===== src/rtl/rv32i_types.sv =====
// Shared RV32I encodings for the memory stage: load/store width codes and the
// data-memory handshake FSM state type.
package rv32i_types;

   typedef enum logic [2:0] {
      lb  = 3'b000,
      lh  = 3'b001,
      lw  = 3'b010,
      lbu = 3'b100,
      lhu = 3'b101
   } load_funct3_t;

   typedef enum logic [2:0] {
      sb = 3'b000,
      sh = 3'b001,
      sw = 3'b010
   } store_funct3_t;

   // Plain vector constants keep the state encoding visible to legacy tools.
   typedef logic [1:0] dmem_state_t;
   localparam dmem_state_t DMEM_IDLE = 2'd0;
   localparam dmem_state_t DMEM_BUSY = 2'd1;
   localparam dmem_state_t DMEM_DONE = 2'd2;

endpackage


===== src/rtl/dmem_align.sv =====
// Combinational lane logic for the memory stage: store mask/shift, load shift/extend
// and, when DMEM_MISALIGN_TRAP_EN is defined, misaligned-access detection.
module dmem_align
   import rv32i_types::*;
(
   input  logic        is_store_i,
   input  logic [2:0]  req_funct3_i,
   input  logic [1:0]  req_off_i,
   input  logic [31:0] req_wdata_i,
   output logic [3:0]  wmask_o,
   output logic [31:0] wdata_o,
   output logic        misalign_o,
   input  logic [2:0]  ld_funct3_i,
   input  logic [1:0]  ld_off_i,
   input  logic [31:0] rdata_i,
   output logic [31:0] load_data_o
);

   logic [31:0] raw;

   // Lanes shifted past byte 3 are simply dropped, giving truncated partial writes.
   always_comb begin
      wmask_o = 4'b0000;
      if (is_store_i) begin
         case (store_funct3_t'(req_funct3_i))
            sb:      wmask_o = 4'b0001 << req_off_i;
            sh:      wmask_o = 4'b0011 << req_off_i;
            sw:      wmask_o = 4'b1111;
            default: wmask_o = 4'b0000;
         endcase
      end
   end

   assign wdata_o = is_store_i ? (req_wdata_i << {req_off_i, 3'b000}) : 32'd0;

   assign raw = rdata_i >> {ld_off_i, 3'b000};

   always_comb begin
      load_data_o = raw;
      case (load_funct3_t'(ld_funct3_i))
         lb:      load_data_o = {{24{raw[7]}}, raw[7:0]};
         lh:      load_data_o = {{16{raw[15]}}, raw[15:0]};
         lw:      load_data_o = raw;
         lbu:     load_data_o = {24'd0, raw[7:0]};
         lhu:     load_data_o = {16'd0, raw[15:0]};
         default: load_data_o = raw;
      endcase
   end

`ifdef DMEM_MISALIGN_TRAP_EN
   always_comb begin
      misalign_o = 1'b0;
      if (is_store_i) begin
         case (store_funct3_t'(req_funct3_i))
            sh:      misalign_o = req_off_i[0];
            sw:      misalign_o = |req_off_i;
            default: misalign_o = 1'b0;
         endcase
      end else begin
         case (load_funct3_t'(req_funct3_i))
            lh, lhu: misalign_o = req_off_i[0];
            lw:      misalign_o = |req_off_i;
            default: misalign_o = 1'b0;
         endcase
      end
   end
`else
   assign misalign_o = 1'b0;
`endif

endmodule


===== src/rtl/dmem_interface.sv =====
// Memory-stage data-memory handshake: IDLE/BUSY/DONE FSM, request latching and
// load result register. Misalign trapping is enabled by DMEM_MISALIGN_TRAP_EN.
module dmem_interface
   import rv32i_types::*;
(
   input  logic        clk,
   input  logic        rst,
   input  logic        dmem_read,
   input  logic        dmem_write,
   input  logic [2:0]  funct3,
   input  logic [31:0] addr,
   input  logic [31:0] wdata,
   output logic [31:0] mem_address,
   output logic        mem_read,
   output logic        mem_write,
   output logic [3:0]  mem_wmask,
   output logic [31:0] mem_wdata,
   input  logic [31:0] mem_rdata,
   input  logic        mem_resp,
   output logic        stall,
   output logic [31:0] load_data,
   output logic        misaligned
);

   dmem_state_t state_q, state_d;
   logic [31:0] addr_q, addr_d;
   logic        rd_q, rd_d;
   logic        wr_q, wr_d;
   logic [3:0]  wmask_q, wmask_d;
   logic [31:0] wdata_q, wdata_d;
   logic [2:0]  funct3_q, funct3_d;
   logic [1:0]  off_q, off_d;
   logic [31:0] load_data_q, load_data_d;
   logic        misaligned_q, misaligned_d;

   logic        req;
   logic        busy;
   logic [3:0]  st_mask;
   logic [31:0] st_wdata;
   logic        mis_det;
   logic [31:0] ld_ext;

   assign req  = dmem_read | dmem_write;
   assign busy = (state_q == DMEM_BUSY);

   // Store lanes come from the live request; load extension uses the latched width/offset.
   dmem_align u_align (
      .is_store_i   (dmem_write),
      .req_funct3_i (funct3),
      .req_off_i    (addr[1:0]),
      .req_wdata_i  (wdata),
      .wmask_o      (st_mask),
      .wdata_o      (st_wdata),
      .misalign_o   (mis_det),
      .ld_funct3_i  (funct3_q),
      .ld_off_i     (off_q),
      .rdata_i      (mem_rdata),
      .load_data_o  (ld_ext)
   );

   always_comb begin
      state_d      = state_q;
      addr_d       = addr_q;
      rd_d         = rd_q;
      wr_d         = wr_q;
      wmask_d      = wmask_q;
      wdata_d      = wdata_q;
      funct3_d     = funct3_q;
      off_d        = off_q;
      load_data_d  = load_data_q;
      misaligned_d = misaligned_q;
      case (state_q)
         DMEM_IDLE: begin
            if (req) begin
               if (mis_det) begin
                  state_d      = DMEM_DONE;
                  misaligned_d = 1'b1;
               end else begin
                  state_d  = DMEM_BUSY;
                  addr_d   = {addr[31:2], 2'b00};
                  rd_d     = dmem_read & ~dmem_write;
                  wr_d     = dmem_write;
                  wmask_d  = st_mask;
                  wdata_d  = st_wdata;
                  funct3_d = funct3;
                  off_d    = addr[1:0];
               end
            end
         end
         DMEM_BUSY: begin
            if (mem_resp) begin
               state_d = DMEM_DONE;
               if (rd_q) begin
                  load_data_d = ld_ext;
               end
            end
         end
         DMEM_DONE: begin
            // The stage's inputs still show the finished instruction here; never re-accept.
            state_d      = DMEM_IDLE;
            misaligned_d = 1'b0;
            rd_d         = 1'b0;
            wr_d         = 1'b0;
         end
         default: begin
            state_d = DMEM_IDLE;
         end
      endcase
   end

   always_ff @(posedge clk or posedge rst) begin
      if (rst) begin
         state_q      <= DMEM_IDLE;
         addr_q       <= 32'd0;
         rd_q         <= 1'b0;
         wr_q         <= 1'b0;
         wmask_q      <= 4'd0;
         wdata_q      <= 32'd0;
         funct3_q     <= 3'd0;
         off_q        <= 2'd0;
         load_data_q  <= 32'd0;
         misaligned_q <= 1'b0;
      end else begin
         state_q      <= state_d;
         addr_q       <= addr_d;
         rd_q         <= rd_d;
         wr_q         <= wr_d;
         wmask_q      <= wmask_d;
         wdata_q      <= wdata_d;
         funct3_q     <= funct3_d;
         off_q        <= off_d;
         load_data_q  <= load_data_d;
         misaligned_q <= misaligned_d;
      end
   end

   assign mem_read    = busy & rd_q;
   assign mem_write   = busy & wr_q;
   assign mem_address = busy ? addr_q  : 32'd0;
   assign mem_wmask   = busy ? wmask_q : 4'd0;
   assign mem_wdata   = busy ? wdata_q : 32'd0;
   assign stall       = ((state_q == DMEM_IDLE) & req) | busy;
   assign load_data   = load_data_q;
   assign misaligned  = misaligned_q;

endmodule


===== config.mk =====
export PLATFORM = ihp-sg13g2
export DESIGN_NAME = dmem_interface
export DESIGN_NICKNAME = d
export VERILOG_FILES = /design/src/rtl/rv32i_types.sv /design/src/rtl/dmem_align.sv /design/src/rtl/dmem_interface.sv
export SDC_FILE = /design/constraint.sdc
export NUM_CORES = 1
export LEC_CHECK = 0
export BUFFER_PORTS_ARGS = -buffer_cell sg13g2_buf_4
export CAP_MARGIN = 40
export CORE_ASPECT_RATIO = 2
export CORE_MARGIN = 25
export CORE_UTILIZATION = 50
export DETAILED_ROUTE_END_ITERATION = 8
export PLACE_DENSITY = 0.79
export SYNTH_ARGS = -nofsm -noshare
export SYNTH_HDL_FRONTEND = slang
export SYNTH_SLANG_ARGS = --single-unit

===== constraint.sdc =====
create_clock -name clk -period 8.44 [get_ports clk]
set_clock_uncertainty 0.1 [all_clocks]
set_input_delay 1.688 -clock clk [delete_from_list [all_inputs] [get_ports clk]]
set_output_delay 1.688 -clock clk [all_outputs]
set_load 0.01 [all_outputs]

Word-level counts from Yosys, hierarchy flattened
Cells that the tools add are included.

cells by class
  equal/unequal tests = 9
  shift-type cells = 4
  bitwise gates (word level) = 7
  reduce and logical (&&, ||, !) cells = 8
  multiplexer cells = 14

operator list
  kind                                                  number
  one-hot mux 32 bit (4 select lines)                   1
  two-way mux 32 bit                                    3
  left shift 32 x 5 -> 32 bit                           1
  >> shifter 32 x 5 -> 32 bit                           1
  one-hot mux 4 bit (3 select lines)                    1
  two-way mux 4 bit                                     2
  equality test 3 x 1 -> 1 bit (second input constant)  2
  equality test 3 bit (second input constant)           2
  zero test 3 bit                                       2
  AND reduction 2 bit                                   3
  AND 1 bit                                             4
  two-way mux 2 bit                                     2
  inequality test 2 bit (second input constant)         2
  one-hot mux 1 bit (2 select lines)                    2
  one-hot mux 2 bit (2 select lines)                    1
  left shift 1 x 2 -> 4 bit (first input constant)      1
  left shift 2 x 2 -> 4 bit (first input constant)      1
  equality test 3 x 2 -> 1 bit (second input constant)  1
  AND reduction 3 bit                                   1
  equality test 2 x 1 -> 1 bit (second input constant)  1
  equality test 2 bit (second input constant)           1
  zero test 2 bit                                       1
  two-way mux 1 bit                                     2
  OR 1 bit                                              2
  2 further kinds                                       2

storage, ports and cells
  register bits = 107
  output and inout port bits = 104
  input bits = 104
  word-level logic and storage cells = 51

Depth between registers and ports, before layout
Gate-level depths: netlist of run 1.

  depth in word-level cells = 4
  depth in mapped cells = 8
  depth with buffers taken out = 4

Modules after synthesis
From an unflattened synthesis of run 1, not the netlist that was laid out.

unflattened totals
  cell total of the unflattened synthesis = 571
  area, all modules = 10817.0 um^2

by module, submodules not included
  module          instances  cells each  area each (um^2)  sequential area each (um^2)
  dmem_interface  1          327         8306.2            5290.8
  dmem_align      1          244         2510.8            0.0

Worst setup path after synthesis of run 1
OpenSTA, ideal clock, no wires.

  kind = input-to-output
  start = in dmem_write
  end = out stall
  arrival time = 2.277 ns
  buffers on the path = 3
  stages on the path = 6
  path slack = 4.375 ns
  cells stage by stage = buf_2 -> nor2_1 -> nand2b_1 -> buf_1 -> buf_1 -> nand2_1

on the way
  word-level cells in the longest chain between the ends = 3

ends and longest elaborated chain
  element      line                   source
  from (decl)  dmem_interface.sv:9    input logic dmem_write,
  OR 1 bit     dmem_interface.sv:43   assign req = dmem_read | dmem_write;
  AND 1 bit    dmem_interface.sv:142  assign stall = ((state_q == DMEM_IDLE) & req) | busy;
  OR 1 bit     dmem_interface.sv:142
  to (decl)    dmem_interface.sv:20   output logic stall,

No other way between the ends.

Worst setup path after layout of run 1
Same ends and word-level chain as after synthesis.

==> flow_metrics.py, run 1 <==
metrics = {
    "synthesis": {
        "synth_seq_cells": 107,
        "synth_sequential_area_ratio_pct": 51.30,
        "synth_top_cell_area_share_pct": 51.30,
        "syn_area_um2": 10220,
        "synth-compound-area-share_pct": 8.648,
        "synth-warning-count": 1,
        "synthTopCellsByArea": "dfrbpq_1 (51%), mux2_1 (16%), and2_1 (8.2%)",
        "yosys.area.top_type": "dfrbpq_1",
        "yosys.area_share.simple_pct": 17.84,
        "synth_comb_area_leader": "simple AND/OR/NAND/NOR gates",
        "syn_inst": 565,
        "syn_area_per_cell_um2": 18.09,
        "synth-xor-area-share_pct": 0,
        "synth.distinct_cells": 28,
        "synthFlopType": "dfrbpq_1",
        "synthMuxAreaShare_pct": 16.35,
    },
    "floorplan": {
        "io_pins": 208,
        "die_w_um": 151.1,
        "die_area_um2": 38100,
        "core_um2": 20100,
        "start_util_pct": 50.85,
        "die-height_um": 252.2,
        "tapCellCount": 0,
        "rows": 53,
    },
    "place": {
        "placed_area_um2": 13240,
        "portBuffers": 204,
        "hpwl_mm": 23.43,
        "place_congestion": 0.5956,
    },
    "sta": {
        "fin_setup_tns_ns": 0,
        "slew_violations": 0,
        "layout_min_cycle_time_ns": 3.873,
        "hold_viol": 0,
        "finalCritPeriodShare_pct": 45.89,
        "setup_viol": 0,
        "drv_fanout": 1,
        "max_freq_ghz": 0.2582,
        "holdWs_ns": 0.1822,
        "worst_pin_slew_ns": 0.4181,
        "rsz0062_at_grt": "no",
        "slew_headroom_pct": 83.32,
    },
    "clock_tree": {
        "cts_hold_buffers": 0,
        "clk_pin_slew_ns": 0.03,
        "clockRootBuffer": "buf_8",
        "cts_setup_buffers": 0,
        "htreeDepth": 4,
        "cts_tree": "built",
        "clock_latency_ns": 0.29,
        "cts_inserted_buffers": 17,
        "cts-resized-gates": 0,
        "clk_path_buf_depth": 2,
        "cts_sinks": 107,
    },
    "setup_path": {
        "crit_slowest_cell": "nand2b_1",
        "worstPathMaxFanout": 3,
        "setup.worst_path.end_class": "output pin",
        "cp_top_family": "simple AND/OR/NAND/NOR gates",
        "cp_cell_sequence": "buf_4 > nor2_1 > nand2b_1 > nand2_1 > buf_4",
        "max_stage_delay_ns": 0.10,
        "cp_data_arrival_time_ns": 2.09,
        "start_kind": "input pin",
        "worst-path-buf-inv": 2,
        "cp.required_ns": 6.65,
        "path_class": "input pin to output pin",
        "crit_top_cell": "buf_4",
    },
    "power_and_ir_drop": {
        "ir_worst_vdd_mv": 3.635,
        "p_leak_nw": 510.0,
        "powerDensity_nw_per_um2": 163.5,
    },
    "grt": {
        "grt.overflow.total": 0,
        "grt_max_degree": 17,
        "grt_usage_pct": 9.913,
        "grt_pass1_vias": 5074,
        "grt_antenna_before_repair": 0,
        "grt_pass1_wl_mm": 40.38,
    },
    "final_layout": {
        "finalNetCount": 908,
        "most-common-layout-cells": "buf_4 (204), dfrbpq_1 (107), and2_1 (92), mux2_1 (90), buf_1 (62)",
        "postLayoutCoreUtil_pct": 69.74,
        "diodes": 0,
        "area_growth_pct": 37.14,
        "drive_above_1_share_pct": 27.63,
        "final_area_um2": 14020,
        "mostFrequentLayoutCell": "buf_4",
        "fillerInstances": 911,
    },
    "status": {
        "status": "finished, violations left",
        "violations": "max-fanout violations",
    },
    "route": {
        "dr.pass1.iters": 4,
        "wl_metal3_mm": 11.92,
        "wire_per_inst_um": 34.35,
        "vias_per_cell": 6.157,
        "vias": 4969,
        "drcViolationCount": 0,
        "postRouteAntennaNets": 0,
        "wl_mm": 27.72,
        "wl_metal2_mm": 14.59,
        "route.metal4.wl_mm": 1.200,
        "drtIter0Drc": 386,
    },
    "hold_path": {
        "hp-class": "flop to flop",
    },
    "run": {
        "cap_violations": 0,
    },
}
==> report_power, final <==
part | internal, mW | switching [mW]
clock | 0.285 | 0.147
combinational | 0.421 | 0.363
sequential | 0.989 | 0.0858
total | 1.70 | 0.596
==> worst paths after layout <==
| check | startpoint | cells past startpoint | endpoint | slack, ns |
|---|---|---|---|---|
| setup / recovery | dmem_write | 5 | stall | 4.57 |
| hold / removal | wdata_q[19] | 2 | wdata_q[19] | 0.18 |
| setup reg to reg | state_q[0] | 5 | addr_q[8] | 6.82 |
| hold reg to reg | wdata_q[19] | 2 | wdata_q[19] | 0.18 |
| max in group asynchronous | rst | 6 | wdata_q[2] | 5.56 |
| min in group asynchronous | rst | 2 | addr_q[22] | 1.63 |
==> final cells by class <==
class	instances	area, um^2	area share, %
tie	3	21.77	0.1553
clock buffer	17	749.3	5.346
clock inverter	5	27.22	0.1942
sequential	107	5242	37.40
timing repair buffer	266	3411	24.34
inverter	34	185.1	1.320
multi-input combinational	375	4380	31.25
==> Yosys cell counts, types with 2 or more instances <==
master	n
or2_1	9
a22oi_1	44
nand3b_1	9
a21oi_1	12
nand2_1	30
nor3_1	11
nor2_1	12
nor2b_1	6
inv_1	34
buf_8	2
mux2_1	90
dfrbpq_1	107
nand3_1	11
o21ai_1	20
a21o_1	8
buf_1	35
nand2b_1	6
buf_2	10
and2_1	92
or3_1	9
==> cells by family after synthesis <==
| logic type | after synthesis |
|---|---|
| buffers and inverters | 82 |
| AO/OA/AOI/OAI | 85 |
| AND/OR/NAND/NOR | 199 |
| multiplexers | 91 |
| other | 1 |
| flip-flops | 107 |
==> sequential cells by signal (all words and copies together) (netlist names) <==
signal	flops
load_data	32
wdata_q	32
addr_q	30
wmask_q	4
funct3_q	3
off_q	2
state_q	2
rd_q	1
wr_q	1
==> worst register-to-register path: stages, from the launching register on <==
cell,delay (ns)
dfrbpq_1,0.23
nor2_1,0.16
nor2b_1,0.39
buf_1,0.22
buf_1,0.21
mux2_1,0.20
==> through the flow <==
step | setup slack, ns | instances | total power, mW
global route | 4.514 | 807 | 2.400
finish | 4.567 | 807 | 2.292
CTS | 4.561 | 807 | 2.305
floorplan | 4.375 | 567 | 1.495
global placement | 4.556 | 785 | 1.841
detailed placement | 4.565 | 785 | 1.866
==> per-layer routing <==
| layer | share of wire (%) | GRT usage (%) | vias to the layer above |
|---|---|---|---|
| Metal5 | 0.0036 | 0 | - |
| Metal4 | 4.3 | 0.5375 | 2 |
| Metal3 | 43 | 14.31 | 151 |
| Metal2 | 53 | 25.91 | 2331 |
| Metal1 | - | - | 2485 |
Note: power is estimated with default switching activity, not from simulation.
==> run 2: changes to the inputs <==
--- a/config.mk
+++ b/config.mk
@@ -5,13 +5,14 @@
 export SDC_FILE = /design/constraint.sdc
 export NUM_CORES = 1
 export LEC_CHECK = 0
+export ABC_AREA = 1
 export BUFFER_PORTS_ARGS = -buffer_cell sg13g2_buf_4
 export CAP_MARGIN = 40
 export CORE_ASPECT_RATIO = 2
 export CORE_MARGIN = 25
 export CORE_UTILIZATION = 50
 export DETAILED_ROUTE_END_ITERATION = 8
-export PLACE_DENSITY = 0.79
+export PLACE_DENSITY = 0.78
 export SYNTH_ARGS = -nofsm -noshare
 export SYNTH_HDL_FRONTEND = slang
 export SYNTH_SLANG_ARGS = --single-unit
==> constraint.sdc (replaced) <==
create_clock -name clk -period 3.8 [get_ports clk]
set_clock_uncertainty 0.1 [all_clocks]
set_input_delay 0.76 -clock clk [delete_from_list [all_inputs] [get_ports clk]]
set_output_delay 0.76 -clock clk [all_outputs]
set_load 0.01 [all_outputs]
==> run 2 against run 1 <==
Net effect: the run still ends with max-fanout violations unresolved; critical path type is now flop to output pin; register-to-register slack got worse by 4.7 ns; area after synthesis rose by 5.1%; sequential power rose by 120%; sequential cell count did not move; synthesized cell count rose by 37%.
==> flow_metrics.py, run 2 <==
metrics = {
    "status": {
        "status": "finished, violations left",
        "violations": "max-fanout violations",
    },
    "clock_tree": {
        "cts_inserted_buffers": 17,
        "cts_tree": "built",
        "cts_setup_buffers": 0,
        "clockRootBuffer": "buf_8",
        "clk_path_buf_depth": 2,
        "cts_sinks": 107,
        "clock_latency_ns": 0.30,
        "clk_pin_slew_ns": 0.03,
        "cts-resized-gates": 0,
        "htreeDepth": 4,
        "cts_hold_buffers": 0,
    },
    "grt": {
        "grt_max_degree": 17,
        "grt.overflow.total": 0,
        "grt_usage_pct": 9.593,
        "grt_antenna_before_repair": 0,
        "grt_pass1_wl_mm": 41.31,
        "grt_pass1_vias": 5852,
    },
    "power_and_ir_drop": {
        "intPower_mw": 3.716,
        "switching_share_pct": 28.03,
        "power.switching_mw": 1.448,
        "ir_worst_vdd_mv": 8.910,
        "total_power_mw": 5.164,
        "p_leak_nw": 521.4,
        "powerDensity_nw_per_um2": 355.8,
        "sequentialPowerShare_pct": 46.0,
        "power_frac_comb_pct": 35.6,
        "power_frac_clock_pct": 18.5,
    },
    "setup_path": {
        "start_kind": "flop",
        "cp.depth": 8,
        "r2r-start": "state_q[0]",
        "r2r_end": "addr_q[21]",
        "critPathCapture": "mem_wdata[30]",
        "cp_data_arrival_time_ns": 1.52,
        "worst-path-buf-inv": 6,
        "cp_top_family": "buffers and inverters",
        "cp.required_ns": 2.94,
        "setup.worst_path.end_class": "output pin",
        "max_stage_delay_ns": 0.19,
        "crit_slowest_cell": "dfrbpq_1",
        "r2r_cells": 10,
        "crit_top_cell": "buf_1",
        "worstPathMaxFanout": 8,
        "rrSetupSlack_ns": 2.09,
        "crit_start": "state_q[1]",
        "path_class": "flop to output pin",
        "cp_cell_sequence": "inv_2 > nand2_1 > buf_1 > buf_1 > buf_1 > buf_1 > nor2_1 > buf_4",
    },
    "sta": {
        "max_freq_ghz": 0.4206,
        "slew_headroom_pct": 84.76,
        "rsz0062_at_grt": "no",
        "setup_viol": 0,
        "slew_violations": 0,
        "layout_min_cycle_time_ns": 2.377,
        "drv_fanout": 1,
        "hold_viol": 0,
        "worst_pin_slew_ns": 0.3822,
        "finalCritPeriodShare_pct": 62.56,
        "fin_setup_tns_ns": 0,
    },
    "synthesis": {
        "synth_top_cell_area_share_pct": 48.78,
        "yosys.area.top_type": "dfrbpq_1",
        "synthTopCellsByArea": "dfrbpq_1 (49%), nand2_1 (8.3%), nor2_1 (7.4%)",
        "synth_common_cells": "nand2_1 (123), nor2_1 (109), dfrbpq_1 (107)",
        "synth_seq_cells": 107,
        "syn_inst": 772,
        "synth_sequential_area_ratio_pct": 48.78,
        "synth.distinct_cells": 27,
        "syn_area_per_cell_um2": 13.92,
        "synthFlopType": "dfrbpq_1",
        "synth-warning-count": 1,
        "syn_area_um2": 10750,
        "post-synth-top-count-cell": "nand2_1",
    },
    "final_layout": {
        "area_growth_pct": 35.05,
        "most-common-layout-cells": "buf_4 (204), nand2_1 (123), nor2_1 (109), dfrbpq_1 (107), inv_1 (106)",
        "multi_input_area_um2": 4306,
        "drive_above_1_share_pct": 23.49,
        "fillerInstances": 1048,
        "diodes": 0,
        "mostFrequentLayoutCell": "buf_4",
        "finalNetCount": 1127,
        "final-seq-area_um2": 5242,
    },
    "route": {
        "wl_mm": 27.82,
        "wire_per_inst_um": 27.12,
        "drtIter0Drc": 290,
        "dr.pass1.iters": 4,
        "vias_per_cell": 5.631,
        "drcViolationCount": 0,
        "postRouteAntennaNets": 0,
        "vias": 5777,
    },
    "floorplan": {
        "die_area_um2": 39540,
        "core_um2": 21070,
        "start_util_pct": 51.02,
        "tapCellCount": 0,
        "die-height_um": 257.3,
        "io_pins": 208,
        "die_w_um": 153.7,
        "rows": 54,
    },
    "hold_path": {
        "hold_depth": 2,
        "hp-class": "flop to flop",
    },
    "place": {
        "place_congestion": 0.5854,
        "portBuffers": 204,
        "hpwl_mm": 23.75,
    },
    "run": {
        "cap_violations": 0,
    },
}
[run 2: changes by cell type in the layout (fill, tap and decap cells not counted), moves of 20 or more]
cell	before	now
mux2_1	90	8
inv_1	39	106
o21ai_1	20	76
and2_1	92	1
a21oi_1	12	36
nand2_1	30	123
nand3_1	11	52
buf_1	62	82
nor2_1	12	109
[run 2: worst min path at each step]
stage                 startpoint      endpoint
global route        load_data[6]  load_data[6]
global placement    load_data[7]  load_data[7]
finish                      wr_q          wr_q
CTS                         wr_q          wr_q
detailed placement          wr_q          wr_q
floorplan                   wr_q          wr_q
[run 2: worst min-delay path: stages (launching register included)]
cell      delay, ns
dfrbpq_1       0.18
nand2b_1       0.04
o21ai_1        0.04
[run 2: area by class of cell]
class	count	area share [%]
multi-input cells	502	29.67
inverters	106	4.213
tie cells	3	0.1500
clock buffers	17	5.163
repair buffers	286	24.50
flip-flops and latches	107	36.12
clock inverters	5	0.1875
[run 2: power by group through the flow]
| stage | clock network (mW) | logic [mW] | registers [mW] |
|---|---|---|---|
| 5_1_grt | 1.01 | 2.03 | 2.41 |
| 4_1_cts | 0.970 | 1.86 | 2.38 |
| 3_5_place_dp | 0 | 1.85 | 2.39 |
| 2_1_floorplan | 0 | 1.01 | 2.38 |
| 3_3_place_gp | 0 | 1.82 | 2.38 |
| 6_report | 0.954 | 1.84 | 2.37 |
[run 2: cell families after synthesis]
| kind of cell | after synthesis | synth area share (%) |
|---|---|---|
| compound gates | 140 | 12.30 |
| buf+inv | 162 | 11.09 |
| flops | 107 | 48.78 |
| mux | 8 | 1.351 |
| other cells | 1 | 0.06754 |
| simple gates | 354 | 26.41 |
[run 2: per-stage QoR]
step	hold slack (ns)	instance area [um^2]	std cells	utilization, %	worst slack (ns)
5_1_grt	0.2121	14510	1026	68.90	1.235
3_5_place_dp	0.1828	13740	1004	65.21	1.549
4_1_cts	0.1921	14510	1026	68.90	1.381
3_3_place_gp	0.1865	13740	1004	65.21	1.625
6_report	0.1947	14510	1026	68.90	1.423
2_1_floorplan	0.1653	10760	774	-	0.8936
[run 2: routing by layer]
| metal | wire length [um] | GRT usage [%] | vias up | part of all wire, % |
|---|---|---|---|---|
| Metal2 | 14530 | 24.83 | 2620 | 52 |
| Metal3 | 12380 | 14.53 | 139 | 45 |
| Metal1 | - | - | 3018 | - |
| Metal5 | 0 | 0 | - | 0 |
| Metal4 | 908 | 0.2553 | 0 | 3.3 |
